File: src/rtl/cnn_result_writer.sv
// cnn_result_writer: output feature-map write-address generator with a 1-cycle registered write port.
// Optional CNN_RESULT_WRITER_RELU_EN clamps negative results to zero in the write-data register.
module cnn_result_writer #(
    parameter int OUT_W_P  = 3,
    parameter int OUT_H_P  = 2,
    parameter int CH_P     = 2,
    parameter int DATA_W_P = 16,
    parameter int ADDR_W_P = 8
) (
    input  logic                         clk_i,
    input  logic                         reset_n_i,
    input  logic                         start_i,
    input  logic [ADDR_W_P-1:0]          base_addr_i,
    input  logic                         valid_i,
    input  logic [DATA_W_P-1:0]          data_i,
    output logic                         ready_o,
    output logic                         we_o,
    output logic [ADDR_W_P-1:0]          waddr_o,
    output logic [DATA_W_P-1:0]          wdata_o,
    output logic [$clog2(OUT_W_P):0]     col_o,
    output logic [$clog2(OUT_H_P):0]     row_o,
    output logic [$clog2(CH_P):0]        ch_o,
    output logic                         busy_o,
    output logic                         done_o
);
    localparam int CW = $clog2(OUT_W_P) + 1;
    localparam int RW = $clog2(OUT_H_P) + 1;
    localparam int HW = $clog2(CH_P) + 1;
    localparam logic [CW-1:0] COL_MAX = CW'(OUT_W_P - 1);
    localparam logic [RW-1:0] ROW_MAX = RW'(OUT_H_P - 1);
    localparam logic [HW-1:0] CH_MAX  = HW'(CH_P - 1);

    typedef enum logic {IDLE, RUN} state_t;

    state_t                state_q, state_d;
    logic [CW-1:0]         col_q;
    logic [RW-1:0]         row_q;
    logic [HW-1:0]         ch_q;
    logic [ADDR_W_P-1:0]   base_q, off_q, waddr_q;
    logic [DATA_W_P-1:0]   wdata_q, wdata_d;
    logic                  we_q, done_q;
    logic                  accept, col_end, row_end, ch_end, last;

    assign accept  = valid_i & (state_q == RUN);
    assign col_end = col_q == COL_MAX;
    assign row_end = row_q == ROW_MAX;
    assign ch_end  = ch_q == CH_MAX;
    assign last    = col_end & row_end & ch_end;

`ifdef CNN_RESULT_WRITER_RELU_EN
    assign wdata_d = data_i[DATA_W_P-1] ? '0 : data_i;
`else
    assign wdata_d = data_i;
`endif

    always_comb begin
        state_d = state_q;
        if (state_q == IDLE && start_i)
            state_d = RUN;
        else if (accept && last)
            state_d = IDLE;
    end

    always_ff @(posedge clk_i or negedge reset_n_i) begin
        if (!reset_n_i) begin
            state_q <= IDLE;
            col_q   <= '0;
            row_q   <= '0;
            ch_q    <= '0;
            base_q  <= '0;
            off_q   <= '0;
            waddr_q <= '0;
            wdata_q <= '0;
            we_q    <= 1'b0;
            done_q  <= 1'b0;
        end else begin
            state_q <= state_d;
            we_q    <= accept;
            done_q  <= accept & last;
            if (accept) begin
                // address is base + running offset; wraps naturally at ADDR_W_P bits
                waddr_q <= base_q + off_q;
                wdata_q <= wdata_d;
                off_q   <= off_q + ADDR_W_P'(1);
                col_q   <= col_end ? '0 : col_q + CW'(1);
                row_q   <= col_end ? (row_end ? '0 : row_q + RW'(1)) : row_q;
                ch_q    <= (col_end & row_end) ? (ch_end ? '0 : ch_q + HW'(1)) : ch_q;
            end else if (state_q == IDLE && start_i) begin
                base_q <= base_addr_i;
                off_q  <= '0;
                col_q  <= '0;
                row_q  <= '0;
                ch_q   <= '0;
            end
        end
    end

    assign ready_o = state_q == RUN;
    assign we_o    = we_q;
    assign waddr_o = waddr_q;
    assign wdata_o = wdata_q;
    assign col_o   = col_q;
    assign row_o   = row_q;
    assign ch_o    = ch_q;
    assign busy_o  = (state_q == RUN) | we_q;
    assign done_o  = done_q;
endmodule
File: config.mk
export PLATFORM = ihp-sg13g2
export DESIGN_NAME = cnn_result_writer
export DESIGN_NICKNAME = d
export VERILOG_FILES = /design/src/rtl/cnn_result_writer.sv
export SDC_FILE = /design/constraint.sdc
export NUM_CORES = 1
export LEC_CHECK = 0
export BUFFER_PORTS_ARGS = -buffer_cell sg13g2_buf_2
export CELL_PAD_IN_SITES_DETAIL_PLACEMENT = 0
export CELL_PAD_IN_SITES_GLOBAL_PLACEMENT = 2
export CORE_ASPECT_RATIO = 1.4
export CORE_MARGIN = 20
export CORE_UTILIZATION = 40
export CTS_BUF_LIST = sg13g2_buf_8
export DETAILED_ROUTE_END_ITERATION = 8
export GPL_TIMING_DRIVEN = 1
export PLACE_DENSITY_LB_ADDON = 0.15
export SLEW_MARGIN = 20
export SYNTH_ARGS = -nofsm -noshare
export SYNTH_HDL_FRONTEND = slang
export SYNTH_SLANG_ARGS = --single-unit
File: constraint.sdc
create_clock -name clk_i -period 3.4 [get_ports clk_i]
set_input_delay 0.34 -clock clk_i [delete_from_list [all_inputs] [get_ports clk_i]]
set_output_delay 0.34 -clock clk_i [all_outputs]
set_load 0.05 [all_outputs]
=== After elaboration in Yosys (flattened, before gate mapping) ===
Index checks and enable logic that the tools add are counted.

* Bits in registers: 50
* Bits of input ports: 28
* Output and inout port bits: 35
* Word-level logic and storage cells: 48

* Add/subtract/negate cells: 5
* Eq/ne operators: 5
* Muxes and demuxes: 14
* Bitwise operators: 7
* Reduce and logical (&&, ||, !) cells: 7

{| class="wikitable"
|+ Operator list
! kind !! count
|-
| $mux 8 || 2
|-
| $mux 2 || 7
|-
| $mux 3 || 3
|-
| $add 8x1->8 const B || 1
|-
| $add 8x8->8 || 1
|-
| $reduce_and 2->1 || 3
|-
| $add 2x1->2 const B || 2
|-
| $and 1x1->1 || 4
|-
| $eq 2x1->1 const B || 2
|-
| $ne 2x1->1 const B || 2
|-
| $reduce_bool 2->1 || 2
|-
| $add 3x1->3 const B || 1
|-
| $eq 3x2->1 const B || 1
|-
| $logic_and 1x1->1 || 2
|-
| $mux 1 || 2
|-
| $not 1->1 || 2
|-
| $or 1x1->1 || 1
|}

=== Logic depth before layout (Yosys ltp) ===
Gate-level depths: netlist of run 1.

* Word-level depth: 6
* Gate-level depth with buffers: 8
* Depth with buffers taken out: 7

=== Worst setup path after synthesis of run 1 ===
Ideal clock, no wire load.

* Path kind: flip-flop to flip-flop
* From: reg state_q (netlist: ready_o)
* To: reg off_q[7]
* Setup time: 0.116 ns
* Arrival time: 1.175 ns
* Data required time: 3.284 ns
* Slack: 2.109 ns
* Cell stages (with the launch flop): 8
* Path buffers: 0
* Period minus slack after synthesis: 1.291 ns
* Cells stage by stage: dfrbpq_1 -> nand2_2 -> inv_2 -> nand4_1 -> nor2_2 -> nand4_1 -> mux2_1 -> inv_1

* Longest elaborated chain between the ends: 3
* Elaborated cells on any way between the ends: 5
* Those cells by class: mux: 1; bitwise: 2; reduce/logical: 2

{| class="wikitable"
|+ Ends and longest elaborated chain
! item !! RTL line !! text
|-
| from (decl) || 35 || <nowiki>state_t state_q, state_d;</nowiki>
|-
| from (signal assigned) || 77 || <nowiki>state_q <= state_d;</nowiki>
|-
| $not 1->1 || 88 || <nowiki>end else if (state_q == IDLE && start_i) begin</nowiki>
|-
| $logic_and 1x1->1 || 88 ||
|-
| $reduce_bool 2->1 (no source line) || - ||
|-
| to (signal assigned) || 84 || <nowiki>off_q <= off_q + ADDR_W_P'(1);</nowiki>
|-
| to (decl) || 39 || <nowiki>logic [ADDR_W_P-1:0] base_q, off_q, waddr_q;</nowiki>
|}

Several ways; a longest one is shown, not always the timed one.
A chain may end at the register's enable or synchronous reset.

=== Worst setup path in the final report of run 1 ===
* From: reg base_q[0]
* To: reg waddr_q[6] (netlist: waddr_o[6])

* Longest elaborated chain between the ends: 1

{| class="wikitable"
|+ Ends and longest elaborated chain
! item !! RTL line !! text
|-
| from (decl) || 39 ||
|-
| from (signal assigned) || 89 || <nowiki>base_q <= base_addr_i;</nowiki>
|-
| $add 8x8->8 || 82 || <nowiki>waddr_q <= base_q + off_q;</nowiki>
|-
| to (signal assigned) || 82 ||
|-
| to (decl) || 39 ||
|}

No other way between the ends.

==> results of run 1 <==
-- metal layers --
metal	global-route usage (%)	part of all wire, %	vias to the layer above
Metal4	0	0.65	0
Metal5	0	0	-
Metal3	8.43	42	10
Metal2	13.8	57	756
Metal1	-	-	941
-- power breakdown --
part / internal (mW) / switching, mW / total, mW
sequential: 1.07 / 0.105 / 1.18
combinational: 0.275 / 0.447 / 0.722
clock: 0.200 / 0.145 / 0.345
-- metrics by stage --
| step | total power [mW] | cell area, µm² | hold WS (ns) |
|---|---|---|---|
| after floorplan | 1.72 | 4210 | 0.307 |
| after global placement | 1.92 | 4830 | 0.272 |
| after detailed placement | 1.92 | 4830 | 0.279 |
| after CTS | 2.27 | 5070 | 0.287 |
| after global routing | 2.36 | 5070 | 0.300 |
| final | 2.24 | 5070 | 0.281 |
-- area by class of cell --
| cell class | instances | area share, % |
|---|---|---|
| multi-input cells | 140 | 31.7 |
| inverters | 9 | 1.00 |
| clock buffers | 9 | 4.18 |
| clock inverters | 6 | 0.644 |
| repair buffers | 84 | 14.2 |
| flip-flops and latches | 50 | 48.3 |
-- flip-flops by register name, summed over array words and instances, names as in the netlist --
register and cells:
wdata_o 16, base_q 8, off_q 8, waddr_o 8, col_o 3, ch_o 2
row_o 2, done_o 1, ready_o 1, we_o 1
-- worst max-delay path, cell delays in order (launching register included) --
cell and delay [ns]:
sg13g2_dfrbpq_1 0.22, sg13g2_a21o_1 0.14, sg13g2_a221oi_1 0.09, sg13g2_o21ai_1 0.34
sg13g2_a221oi_1 0.19, sg13g2_xnor2_1 0.13, sg13g2_o21ai_1 0.08
-- layout by cell type (no fill, tap or decap) --
cell type         n
sg13g2_a21oi_1    4
sg13g2_mux2_1    27
sg13g2_nand3_1    8
sg13g2_inv_2      1
sg13g2_dfrbpq_1  50
sg13g2_xor2_1     2
sg13g2_nor3_1     1
sg13g2_nand4_1    5
sg13g2_xnor2_1   12
sg13g2_o21ai_1   22
sg13g2_buf_8      9
sg13g2_inv_1     14
sg13g2_nor2_1    12
sg13g2_nand2_1   20
sg13g2_nor2b_1    4
sg13g2_nor2_2     1
sg13g2_buf_1     22
sg13g2_nand2_2    1
sg13g2_nand2b_1   2
sg13g2_a221oi_1   4
sg13g2_or2_1      1
sg13g2_a22oi_1    3
sg13g2_and3_1     2
sg13g2_nor4_1     3
sg13g2_buf_2     62
sg13g2_a21o_1     4
sg13g2_or3_1      2
-- final timing paths --
check | startpoint | to
setup / recovery | base_q[0]$_DFFE_PN0P_ | waddr_o[6]$_DFFE_PN0P_
hold / removal | waddr_o[1]$_DFFE_PN0P_ | waddr_o[1]$_DFFE_PN0P_
setup reg to reg | base_q[0]$_DFFE_PN0P_ | waddr_o[6]$_DFFE_PN0P_
hold reg to reg | waddr_o[1]$_DFFE_PN0P_ | waddr_o[1]$_DFFE_PN0P_
max in group asynchronous | reset_n_i | wdata_o[12]$_DFFE_PN0P_
min in group asynchronous | reset_n_i | off_q[6]$_DFFE_PN0P_
-- cell families (layout without fill, tap and decap cells) --
logic type                after synthesis  in the layout
xor gates and xnor gates               14             14
DFF                                    50             50
AOI/OAI and AO/OA                      37             37
and+or+nand+nor                        62             62
muxes                                  27             27
buffers and inverters                  20            108
==> impl_table.tex, run 1 <==
\begin{tabular}{lr}
\hline
Metric & Value \\
\hline
\multicolumn{2}{l}{\textbf{STA}} \\
\quad Highest clock rate & 0.758 GHz \\
\quad Sum of negative setup slack & 0 ns \\
\quad Worst Setup Slack, final & 2.08 ns \\
\quad Final max-slew violation count & 0 \\
\quad Layout Skew & 0.00391 ns \\
\quad Setup repair after global routing missed its margin & no \\
\quad Relative slew slack & 83.9\% \\
\quad Actual transition at the worst max-transition pin & 0.404 ns \\
\quad Max-fanout violation count & 0 \\
\quad Final setup fails & 0 \\
\quad Total count of hold-check failures in the final report & 0 \\
\quad Fin crit period & 1.32 ns \\
\quad Final worst-path cycle share & 38.8\% \\
\multicolumn{2}{l}{\textbf{Hold path}} \\
\quad HP Class & reg -> reg \\
\quad Depth of the worst hold-timing path & 2 \\
\multicolumn{2}{l}{\textbf{Global route}} \\
\quad Congestion Overflow GR & 0 \\
\quad Pin count of the biggest net entering global routing & 9 \\
\quad GRT Util Overall & 5.39\% \\
\quad First-pass GRT wire length & 12,000 µm \\
\quad Number of antenna violations at the first check in global routing & 0 \\
\quad Vias in the first global route & 1,843 \\
\multicolumn{2}{l}{\textbf{Clock tree}} \\
\quad H-tree Lvls & 3 \\
\quad Number of gates resized after cts & 0 \\
\quad Number of sinks handled by clock tree synthesis & 50 \\
\quad Clock root buffer master & sg13g2\_buf\_8 \\
\quad CTS tree & done \\
\quad Clock insertion delay at the later pin of the skew report & 0.17 ns \\
\quad Post-CTS repair timing setup buffer count & 0 \\
\quad Number of buffers inserted during clock tree synthesis & 9 \\
\quad Clock buffer depth & 2 \\
\quad Post-CTS clock slew at the launch and capture registers of the worst setup and hold paths & 0.03 ns \\
\quad Number of hold-repair buffers added at the cts stage & 0 \\
\multicolumn{2}{l}{\textbf{Drt}} \\
\quad Number of nets with antenna violations after detailed routing & 0 \\
\quad Metal2 layer wirelength in the final routing & 4340 µm \\
\quad Residual DRC & 0 \\
\quad Per-cell via count in the routed design & 5.73 \\
\quad Routed length per placed instance & 25.5 µm \\
\quad Final wirelength & 7600 µm \\
\quad Total vias in the final route & 1,707 \\
\quad Metal3 wire len & 3200 µm \\
\quad Number of optimization iterations in the first detailed-route pass & 4 \\
\quad Routed wire length on Metal4 & 49 µm \\
\quad 1st-iter DRT viols & 77 \\
\multicolumn{2}{l}{\textbf{Finish}} \\
\quad Final standard cell utilization of the core & 50.1\% \\
\quad Share of post-route cells with drive strength above 1 & 24.8\% \\
\quad \# fillers & 599 \\
\quad Cell Count, Final, Fillers Out & 298 \\
\quad Final nets & 322 \\
\quad Multi-input combinational cell area & 1610 µm² \\
\quad Count of antenna diodes in the layout & 0 \\
\quad Sequential standard cell area & 2450 µm² \\
\quad Area growth from synthesis to final layout & 20.5\% \\
\multicolumn{2}{l}{\textbf{Floorplanning}} \\
\quad Die height & 161 µm \\
\quad Starting Density & 41.6\% \\
\quad I/O Pins & 63 \\
\quad Number of core rows & 31 \\
\quad Width of the die & 127 µm \\
\quad Well-tap cell count & 0 \\
\quad Core region area & 10,100 µm² \\
\quad Area of the die & 20,500 µm² \\
\multicolumn{2}{l}{\textbf{Yosys}} \\
\quad Largest cells by area after synthesis & sg13g2\_dfrbpq\_1, sg13g2\_mux2\_1, sg13g2\_o21ai\_1 \\
\quad Xor/xnor cell area share of the yosys netlist & 4.83\% \\
\quad Commonest register cell after synthesis & sg13g2\_dfrbpq\_1 \\
\quad Post-Syn Area per Cell & 20.1 µm² \\
\quad Synthesis warning total & 1 \\
\quad Leading post-synthesis cells by instance count & sg13g2\_dfrbpq\_1, sg13g2\_mux2\_1, sg13g2\_o21ai\_1 \\
\quad Top cell type by total area after synthesis & sg13g2\_dfrbpq\_1 \\
\quad Complex-gate fraction of the synthesized area & 8.96\% \\
\quad Area of the mapped netlist & 4210 µm² \\
\quad Unique masters post-synth & 27 \\
\quad Gate Count Post-Synth & 210 \\
\quad Simple-gate share of the synthesized area & 12.8\% \\
\quad Top-area cell type share of the netlist area & 58.2\% \\
\quad Flip-flop and latch count after synthesis & 50 \\
\quad Most frequent cell after synthesis & sg13g2\_dfrbpq\_1 \\
\quad Sequential element share of the synthesized area & 58.2\% \\
\quad Multiplexer area fraction after synthesis & 11.6\% \\
\quad Dominant combinational cell family by area after synthesis & simple AND/OR/NAND/NOR gates \\
\quad Net count after synthesis & 238 \\
\multicolumn{2}{l}{\textbf{Placed design}} \\
\quad I/O Buffers & 62 \\
\quad Pre-CTS setup slack & 2.00 ns \\
\quad Number of placed instances with taps included & 283 \\
\quad GPL Wtd Cong & 0.524 \\
\quad Placed wire-length estimate after detailed placement & 5990 µm \\
\multicolumn{2}{l}{\textbf{Outcome}} \\
\quad Outcome & completed \\
\multicolumn{2}{l}{\textbf{Worst setup path}} \\
\quad Data arrival time of the critical path & 1.37 ns \\
\quad Nature of the critical path endpoint & flop \\
\quad Class of the most critical setup path & reg -> reg \\
\quad Reg2Reg Depth & 6 \\
\quad Setup slack, reg-to-reg & 2.08 ns \\
\quad Maximum net fanout on the critical path & 7 \\
\quad Data required time at the worst endpoint & 3.45 ns \\
\quad Crit path launch type & flop \\
\multicolumn{2}{l}{\textbf{Run}} \\
\quad MaxCap Viol Count & 0 \\
\multicolumn{2}{l}{\textbf{Power}} \\
\quad Worst vdd rail ir drop & 4.00 mV \\
\quad Standby leakage power & 343 nW \\
\quad P per Cell Area & 442 nW/µm² \\
\hline
\end{tabular}
(Power assumes the default switching activity.)
==> inputs of run 2 (changes only) <==
--- a/config.mk
+++ b/config.mk
@@ -10,7 +10,7 @@
 export CELL_PAD_IN_SITES_GLOBAL_PLACEMENT = 2
 export CORE_ASPECT_RATIO = 1.4
 export CORE_MARGIN = 20
-export CORE_UTILIZATION = 40
+export CORE_UTILIZATION = 33
 export CTS_BUF_LIST = sg13g2_buf_8
 export DETAILED_ROUTE_END_ITERATION = 8
 export GPL_TIMING_DRIVEN = 1
==> constraint.sdc (replaced) <==
create_clock -name clk_i -period 1.15 [get_ports clk_i]
set_input_delay 0.115 -clock clk_i [delete_from_list [all_inputs] [get_ports clk_i]]
set_output_delay 0.115 -clock clk_i [all_outputs]
set_load 0.05 [all_outputs]
==> impl_table.tex, run 2 (synthesized netlist as in run 1, its figures left out) <==
\begin{tabular}{lr}
\hline
Metric & Value \\
\hline
\multicolumn{2}{l}{\textbf{Global route}} \\
\quad Pin count of the biggest net entering global routing & 9 \\
\quad First-pass GRT wire length & 13,100 µm \\
\quad Number of antenna violations at the first check in global routing & 0 \\
\quad GRT Util Overall & 5.19\% \\
\quad Vias in the first global route & 1,978 \\
\quad Congestion Overflow GR & 0 \\
\multicolumn{2}{l}{\textbf{Worst setup path}} \\
\quad Class of the most critical setup path & reg -> reg \\
\quad Nature of the critical path endpoint & flop \\
\quad Data arrival time of the critical path & 1.21 ns \\
\quad Reg-to-Reg Start & off\_q[0]\$\_DFFE\_PN0P\_ \\
\quad Reg2Reg Depth & 7 \\
\quad Setup slack, reg-to-reg & -0.006 ns \\
\quad Critical Path Source & off\_q[0]\$\_DFFE\_PN0P\_ \\
\quad Maximum net fanout on the critical path & 3 \\
\quad Crit path launch type & flop \\
\quad Data required time at the worst endpoint & 1.20 ns \\
\quad Worst Setup EP & waddr\_o[7]\$\_DFFE\_PN0P\_ \\
\quad Reg2reg end & waddr\_o[7]\$\_DFFE\_PN0P\_ \\
\multicolumn{2}{l}{\textbf{STA}} \\
\quad Final setup fails & 1 \\
\quad Actual transition at the worst max-transition pin & 0.231 ns \\
\quad Final max-slew violation count & 0 \\
\quad Layout Skew & 0.00353 ns \\
\quad Worst Setup Slack, final & -0.00574 ns \\
\quad Relative slew slack & 90.8\% \\
\quad Total count of hold-check failures in the final report & 0 \\
\quad Highest clock rate & 0.865 GHz \\
\quad Setup repair after global routing missed its margin & yes \\
\quad Fin crit period & 1.16 ns \\
\quad Final worst-path cycle share & 100\% \\
\quad Max-fanout violation count & 0 \\
\quad Hold slack & 0.114 ns \\
\multicolumn{2}{l}{\textbf{Finish}} \\
\quad Final nets & 339 \\
\quad Share of post-route cells with drive strength above 1 & 27.8\% \\
\quad Final standard cell utilization of the core & 43.0\% \\
\quad Count of antenna diodes in the layout & 0 \\
\quad Number of flip-flops in the largest register & 16 \\
\quad Most common cell after layout, fill and taps aside & sg13g2\_buf\_2 \\
\quad Area growth from synthesis to final layout & 24.9\% \\
\quad Cell Count, Final, Fillers Out & 316 \\
\quad Final cell area excluding filler cells & 5260 µm² \\
\quad \# fillers & 762 \\
\quad Most frequent cells in the layout & sg13g2\_buf\_2, sg13g2\_dfrbpq\_1, sg13g2\_buf\_1 \\
\multicolumn{2}{l}{\textbf{Clock tree}} \\
\quad Post-CTS clock slew at the launch and capture registers of the worst setup and hold paths & 0.03 ns \\
\quad Number of buffers inserted during clock tree synthesis & 9 \\
\quad Clock insertion delay at the later pin of the skew report & 0.18 ns \\
\quad Clock root buffer master & sg13g2\_buf\_8 \\
\quad Number of hold-repair buffers added at the cts stage & 0 \\
\quad H-tree Lvls & 3 \\
\quad Clock buffer depth & 2 \\
\quad CTS tree & done \\
\quad Number of sinks handled by clock tree synthesis & 50 \\
\multicolumn{2}{l}{\textbf{Outcome}} \\
\quad Outcome & finished, violations left \\
\quad Failing checks & negative setup slack \\
\multicolumn{2}{l}{\textbf{Power}} \\
\quad Standby leakage power & 461 nW \\
\quad Worst vdd rail ir drop & 11.6 mV \\
\quad P per Cell Area & 1300 nW/µm² \\
\multicolumn{2}{l}{\textbf{Placed design}} \\
\quad Pre-CTS setup slack & -0.0228 ns \\
\quad GPL Wtd Cong & 0.511 \\
\quad Placed wire-length estimate after detailed placement & 6460 µm \\
\quad I/O Buffers & 62 \\
\quad Number of placed instances with taps included & 296 \\
\quad Area after detailed placement & 4960 µm² \\
\multicolumn{2}{l}{\textbf{Drt}} \\
\quad Number of optimization iterations in the first detailed-route pass & 6 \\
\quad Residual DRC & 0 \\
\quad Metal2 layer wirelength in the final routing & 4830 µm \\
\quad Number of nets with antenna violations after detailed routing & 0 \\
\quad 1st-iter DRT viols & 97 \\
\quad Final wirelength & 8360 µm \\
\quad Routed length per placed instance & 26.5 µm \\
\quad Metal3 wire len & 3430 µm \\
\quad Total vias in the final route & 1,802 \\
\quad Routed wire length on Metal4 & 104 µm \\
\quad Per-cell via count in the routed design & 5.70 \\
\multicolumn{2}{l}{\textbf{Floorplanning}} \\
\quad Number of core rows & 34 \\
\quad Starting Density & 34.5\% \\
\quad Well-tap cell count & 0 \\
\quad Core region area & 12,200 µm² \\
\quad Area of the die & 23,500 µm² \\
\quad I/O Pins & 63 \\
\quad Width of the die & 135 µm \\
\quad Die height & 174 µm \\
\multicolumn{2}{l}{\textbf{Run}} \\
\quad MaxCap Viol Count & 0 \\
\multicolumn{2}{l}{\textbf{Hold path}} \\
\quad HP Class & in -> reg \\
\hline
\end{tabular}
[run 2: cell types whose count changed in the layout (fill, tap and decap cells not counted), sizes merged]
cell / previous run / this run
buf: 93 / 110
inv: 15 / 16
[run 2: per-layer routing]
metal | up-vias | track usage, % | share of wire, %
Metal3 | 30 | 7.70 | 41
Metal4 | 0 | 0 | 1.2
Metal1 | 982 | - | -
Metal5 | - | 0 | 0
Metal2 | 790 | 13.6 | 58
[run 2: area by class of cell]
type / count / area [µm²] / share of cell area [%]
sequential: 50 / 2460 / 46.7
multi-input combinational: 140 / 1610 / 30.7
timing repair buffer: 101 / 882 / 16.8
clock buffer: 9 / 212 / 4.04
inverter: 9 / 54.4 / 1.04
clock inverter: 7 / 38.1 / 0.725
[run 2: metrics by stage]
| stage | power [mW] | setup TNS, ns |
|---|---|---|
| 2_1_floorplan | 5.09 | -0.000786 |
| 3_3_place_gp | 5.78 | -0.000840 |
| 3_5_place_dp | 5.79 | -0.0354 |
| 4_1_cts | 6.87 | -0.0261 |
| 5_1_grt | 7.19 | -0.522 |
| 6_report | 6.83 | -0.00574 |
[run 2: worst min-delay path by stage]
stage,startpoint,end,slack (ns),depth (start not counted)
4_1_cts,base_addr_i[3],base_q[3]$_DFFE_PN0P_,0.10,3
2_1_floorplan,reset_n_i,base_q[0]$_DFFE_PN0P_,0.21,0
5_1_grt,base_addr_i[3],base_q[3]$_DFFE_PN0P_,0.1,3
3_3_place_gp,waddr_o[1]$_DFFE_PN0P_,waddr_o[1]$_DFFE_PN0P_,0.27,2
6_report,base_addr_i[3],base_q[3]$_DFFE_PN0P_,0.11,3
3_5_place_dp,waddr_o[1]$_DFFE_PN0P_,waddr_o[1]$_DFFE_PN0P_,0.28,2
[run 2: power breakdown]
part / internal, mW / switching [mW]
sequential: 3.17 / 0.281
clock: 0.594 / 0.442
combinational: 0.911 / 1.42
[run 2: repair_timing]
item,4_1_cts,5_1_grt
pin swaps,7,7
endpoints found under the setup margin,2,9
gates resized for setup,1,5
setup buffers,3,1
[run 2: worst max-delay path: stages (launching register included)]
cell and delay [ns]:
sg13g2_dfrbpq_2 0.18, sg13g2_a21o_1 0.13, sg13g2_a221oi_1 0.18, sg13g2_o21ai_1 0.15, sg13g2_buf_2 0.11, sg13g2_o21ai_1 0.10, sg13g2_xnor2_1 0.11, sg13g2_o21ai_1 0.07
==> inputs of run 3 (changes only) <==
--- a/config.mk
+++ b/config.mk
@@ -10,7 +10,7 @@
 export CELL_PAD_IN_SITES_GLOBAL_PLACEMENT = 2
 export CORE_ASPECT_RATIO = 1.4
 export CORE_MARGIN = 20
-export CORE_UTILIZATION = 33
+export CORE_UTILIZATION = 40
 export CTS_BUF_LIST = sg13g2_buf_8
 export DETAILED_ROUTE_END_ITERATION = 8
 export GPL_TIMING_DRIVEN = 1
==> constraint.sdc (replaced) <==
create_clock -name clk_i -period 1.4 [get_ports clk_i]
set_input_delay 0.14 -clock clk_i [delete_from_list [all_inputs] [get_ports clk_i]]
set_output_delay 0.14 -clock clk_i [all_outputs]
set_load 0.05 [all_outputs]
==> impl_table.tex, run 3 (synthesized netlist as in run 1, its figures left out) <==
\begin{tabular}{lr}
\hline
Metric & Value \\
\hline
\multicolumn{2}{l}{\textbf{STA}} \\
\quad Layout Skew & 0.00583 ns \\
\quad Fin crit period & 1.20 ns \\
\quad Sum of negative setup slack & 0 ns \\
\quad Max-fanout violation count & 0 \\
\quad Worst Setup Slack, final & 0.196 ns \\
\quad Hold slack & 0.126 ns \\
\quad Relative slew slack & 91.0\% \\
\quad Final worst-path cycle share & 86.0\% \\
\quad Final setup fails & 0 \\
\quad Actual transition at the worst max-transition pin & 0.225 ns \\
\quad Final max-slew violation count & 0 \\
\quad Total count of hold-check failures in the final report & 0 \\
\quad Highest clock rate & 0.831 GHz \\
\quad Setup repair after global routing missed its margin & no \\
\multicolumn{2}{l}{\textbf{Finish}} \\
\quad Most frequent cells in the layout & sg13g2\_buf\_2, sg13g2\_dfrbpq\_1, sg13g2\_mux2\_1 \\
\quad Final cell area excluding filler cells & 5110 µm² \\
\quad Number of flip-flops in the largest register & 16 \\
\quad Area growth from synthesis to final layout & 21.4\% \\
\quad Cell Count, Final, Fillers Out & 303 \\
\quad Share of post-route cells with drive strength above 1 & 24.8\% \\
\quad Final standard cell utilization of the core & 50.5\% \\
\quad Count of antenna diodes in the layout & 0 \\
\quad Final nets & 327 \\
\quad Most common cell after layout, fill and taps aside & sg13g2\_buf\_2 \\
\multicolumn{2}{l}{\textbf{Global route}} \\
\quad Vias in the first global route & 1,844 \\
\quad Congestion Overflow GR & 0 \\
\quad Pin count of the biggest net entering global routing & 9 \\
\quad GRT Util Overall & 5.56\% \\
\quad Number of antenna violations at the first check in global routing & 0 \\
\quad First-pass GRT wire length & 12,200 µm \\
\multicolumn{2}{l}{\textbf{Worst setup path}} \\
\quad Data arrival time of the critical path & 1.26 ns \\
\quad Nature of the critical path endpoint & flop \\
\quad Largest stage delay on the critical path & 0.21 ns \\
\quad Chain of cells forming the critical path & a21o\_1, a221oi\_1, o21ai\_1, buf\_1, nor4\_1, nor2\_1, nand4\_1 \\
\quad Class of the most critical setup path & reg -> reg \\
\quad Maximum net fanout on the critical path & 5 \\
\quad Data required time at the worst endpoint & 1.45 ns \\
\quad Reg-to-Reg Start & base\_q[0]\$\_DFFE\_PN0P\_ \\
\quad Setup slack, reg-to-reg & 0.20 ns \\
\quad Crit path launch type & flop \\
\quad Cell with the largest stage delay on the worst path & sg13g2\_dfrbpq\_1 \\
\quad Reg2Reg Depth & 7 \\
\quad Critical Path Source & base\_q[0]\$\_DFFE\_PN0P\_ \\
\multicolumn{2}{l}{\textbf{Placed design}} \\
\quad I/O Buffers & 62 \\
\quad Placed wire-length estimate after detailed placement & 6220 µm \\
\quad Pre-CTS setup slack & 0.204 ns \\
\quad GPL Wtd Cong & 0.534 \\
\quad Area after detailed placement & 4870 µm² \\
\quad Number of placed instances with taps included & 288 \\
\multicolumn{2}{l}{\textbf{Clock tree}} \\
\quad Number of hold-repair buffers added at the cts stage & 0 \\
\quad Post-CTS repair timing setup buffer count & 0 \\
\quad Number of sinks handled by clock tree synthesis & 50 \\
\quad Clock insertion delay at the later pin of the skew report & 0.18 ns \\
\quad Number of gates resized after cts & 0 \\
\quad Clock root buffer master & sg13g2\_buf\_8 \\
\quad CTS tree & done \\
\quad Clock buffer depth & 2 \\
\quad H-tree Lvls & 3 \\
\quad Number of buffers inserted during clock tree synthesis & 9 \\
\quad Post-CTS clock slew at the launch and capture registers of the worst setup and hold paths & 0.03 ns \\
\multicolumn{2}{l}{\textbf{Power}} \\
\quad Final total power & 5.48 mW \\
\quad Standby leakage power & 341 nW \\
\quad P per Cell Area & 1070 nW/µm² \\
\quad Worst vdd rail ir drop & 9.92 mV \\
\multicolumn{2}{l}{\textbf{Outcome}} \\
\quad Outcome & completed \\
\multicolumn{2}{l}{\textbf{Run}} \\
\quad MaxCap Viol Count & 0 \\
\multicolumn{2}{l}{\textbf{Floorplanning}} \\
\quad Starting Density & 41.6\% \\
\quad Width of the die & 127 µm \\
\quad Die height & 161 µm \\
\quad Core region area & 10,100 µm² \\
\quad Area of the die & 20,500 µm² \\
\quad Well-tap cell count & 0 \\
\quad I/O Pins & 63 \\
\quad Number of core rows & 31 \\
\multicolumn{2}{l}{\textbf{Drt}} \\
\quad Number of nets with antenna violations after detailed routing & 0 \\
\quad Number of optimization iterations in the first detailed-route pass & 4 \\
\quad Final wirelength & 7770 µm \\
\quad 1st-iter DRT viols & 77 \\
\quad Routed length per placed instance & 25.6 µm \\
\quad Per-cell via count in the routed design & 5.65 \\
\quad Residual DRC & 0 \\
\quad Total vias in the final route & 1,712 \\
\multicolumn{2}{l}{\textbf{Hold path}} \\
\quad HP Class & in -> reg \\
\quad Critical hold path startpoint & base\_addr\_i[3] \\
\quad Depth of the worst hold-timing path & 3 \\
\hline
\end{tabular}
[run 3: critical path, delay by kind of cell (launching register included)]
family                 cells  cell delay [ns]
DFF                        1             0.21
buffers and inverters      1             0.14
AOI/OAI and AO/OA          3             0.48
and+or+nand+nor            3             0.26
[run 3: metal layers]
layer / wire (µm) / track usage [%] / vias up / share of wire (%)
Metal1: - / - / 957 / -
Metal2: 4490 / 15.3 / 745 / 58
Metal3: 3240 / 7.83 / 10 / 42
Metal4: 41 / 0 / 0 / 0.53
Metal5: 0 / 0 / - / 0
[run 3: path summary, 6_finish.rpt]
path                                          end
setup / recovery           waddr_o[5]$_DFFE_PN0P_
hold reg to reg            waddr_o[2]$_DFFE_PN0P_
setup reg to reg           waddr_o[5]$_DFFE_PN0P_
min in group asynchronous   base_q[6]$_DFFE_PN0P_
hold / removal              base_q[3]$_DFFE_PN0P_
max in group asynchronous   base_q[2]$_DFFE_PN0P_
[run 3: area by class of cell]
cell class                      instances  area, µm²
Inverter                                9       50.8
Clock inverter                          6       32.7
Multi-Input combinational cell        140       1610
Sequential cell                        50       2450
Timing Repair Buffer                   89        760
Clock buffer                            9        212
Fill cell                             586       5010
[run 3: report_power, final]
| part | total (mW) | switching [mW] | internal, mW |
|---|---|---|---|
| registers | 2.87 | 0.270 | 2.60 |
| clock network | 0.846 | 0.360 | 0.486 |
| logic | 1.76 | 1.09 | 0.677 |
| total | 5.48 | 1.72 | 3.76 |
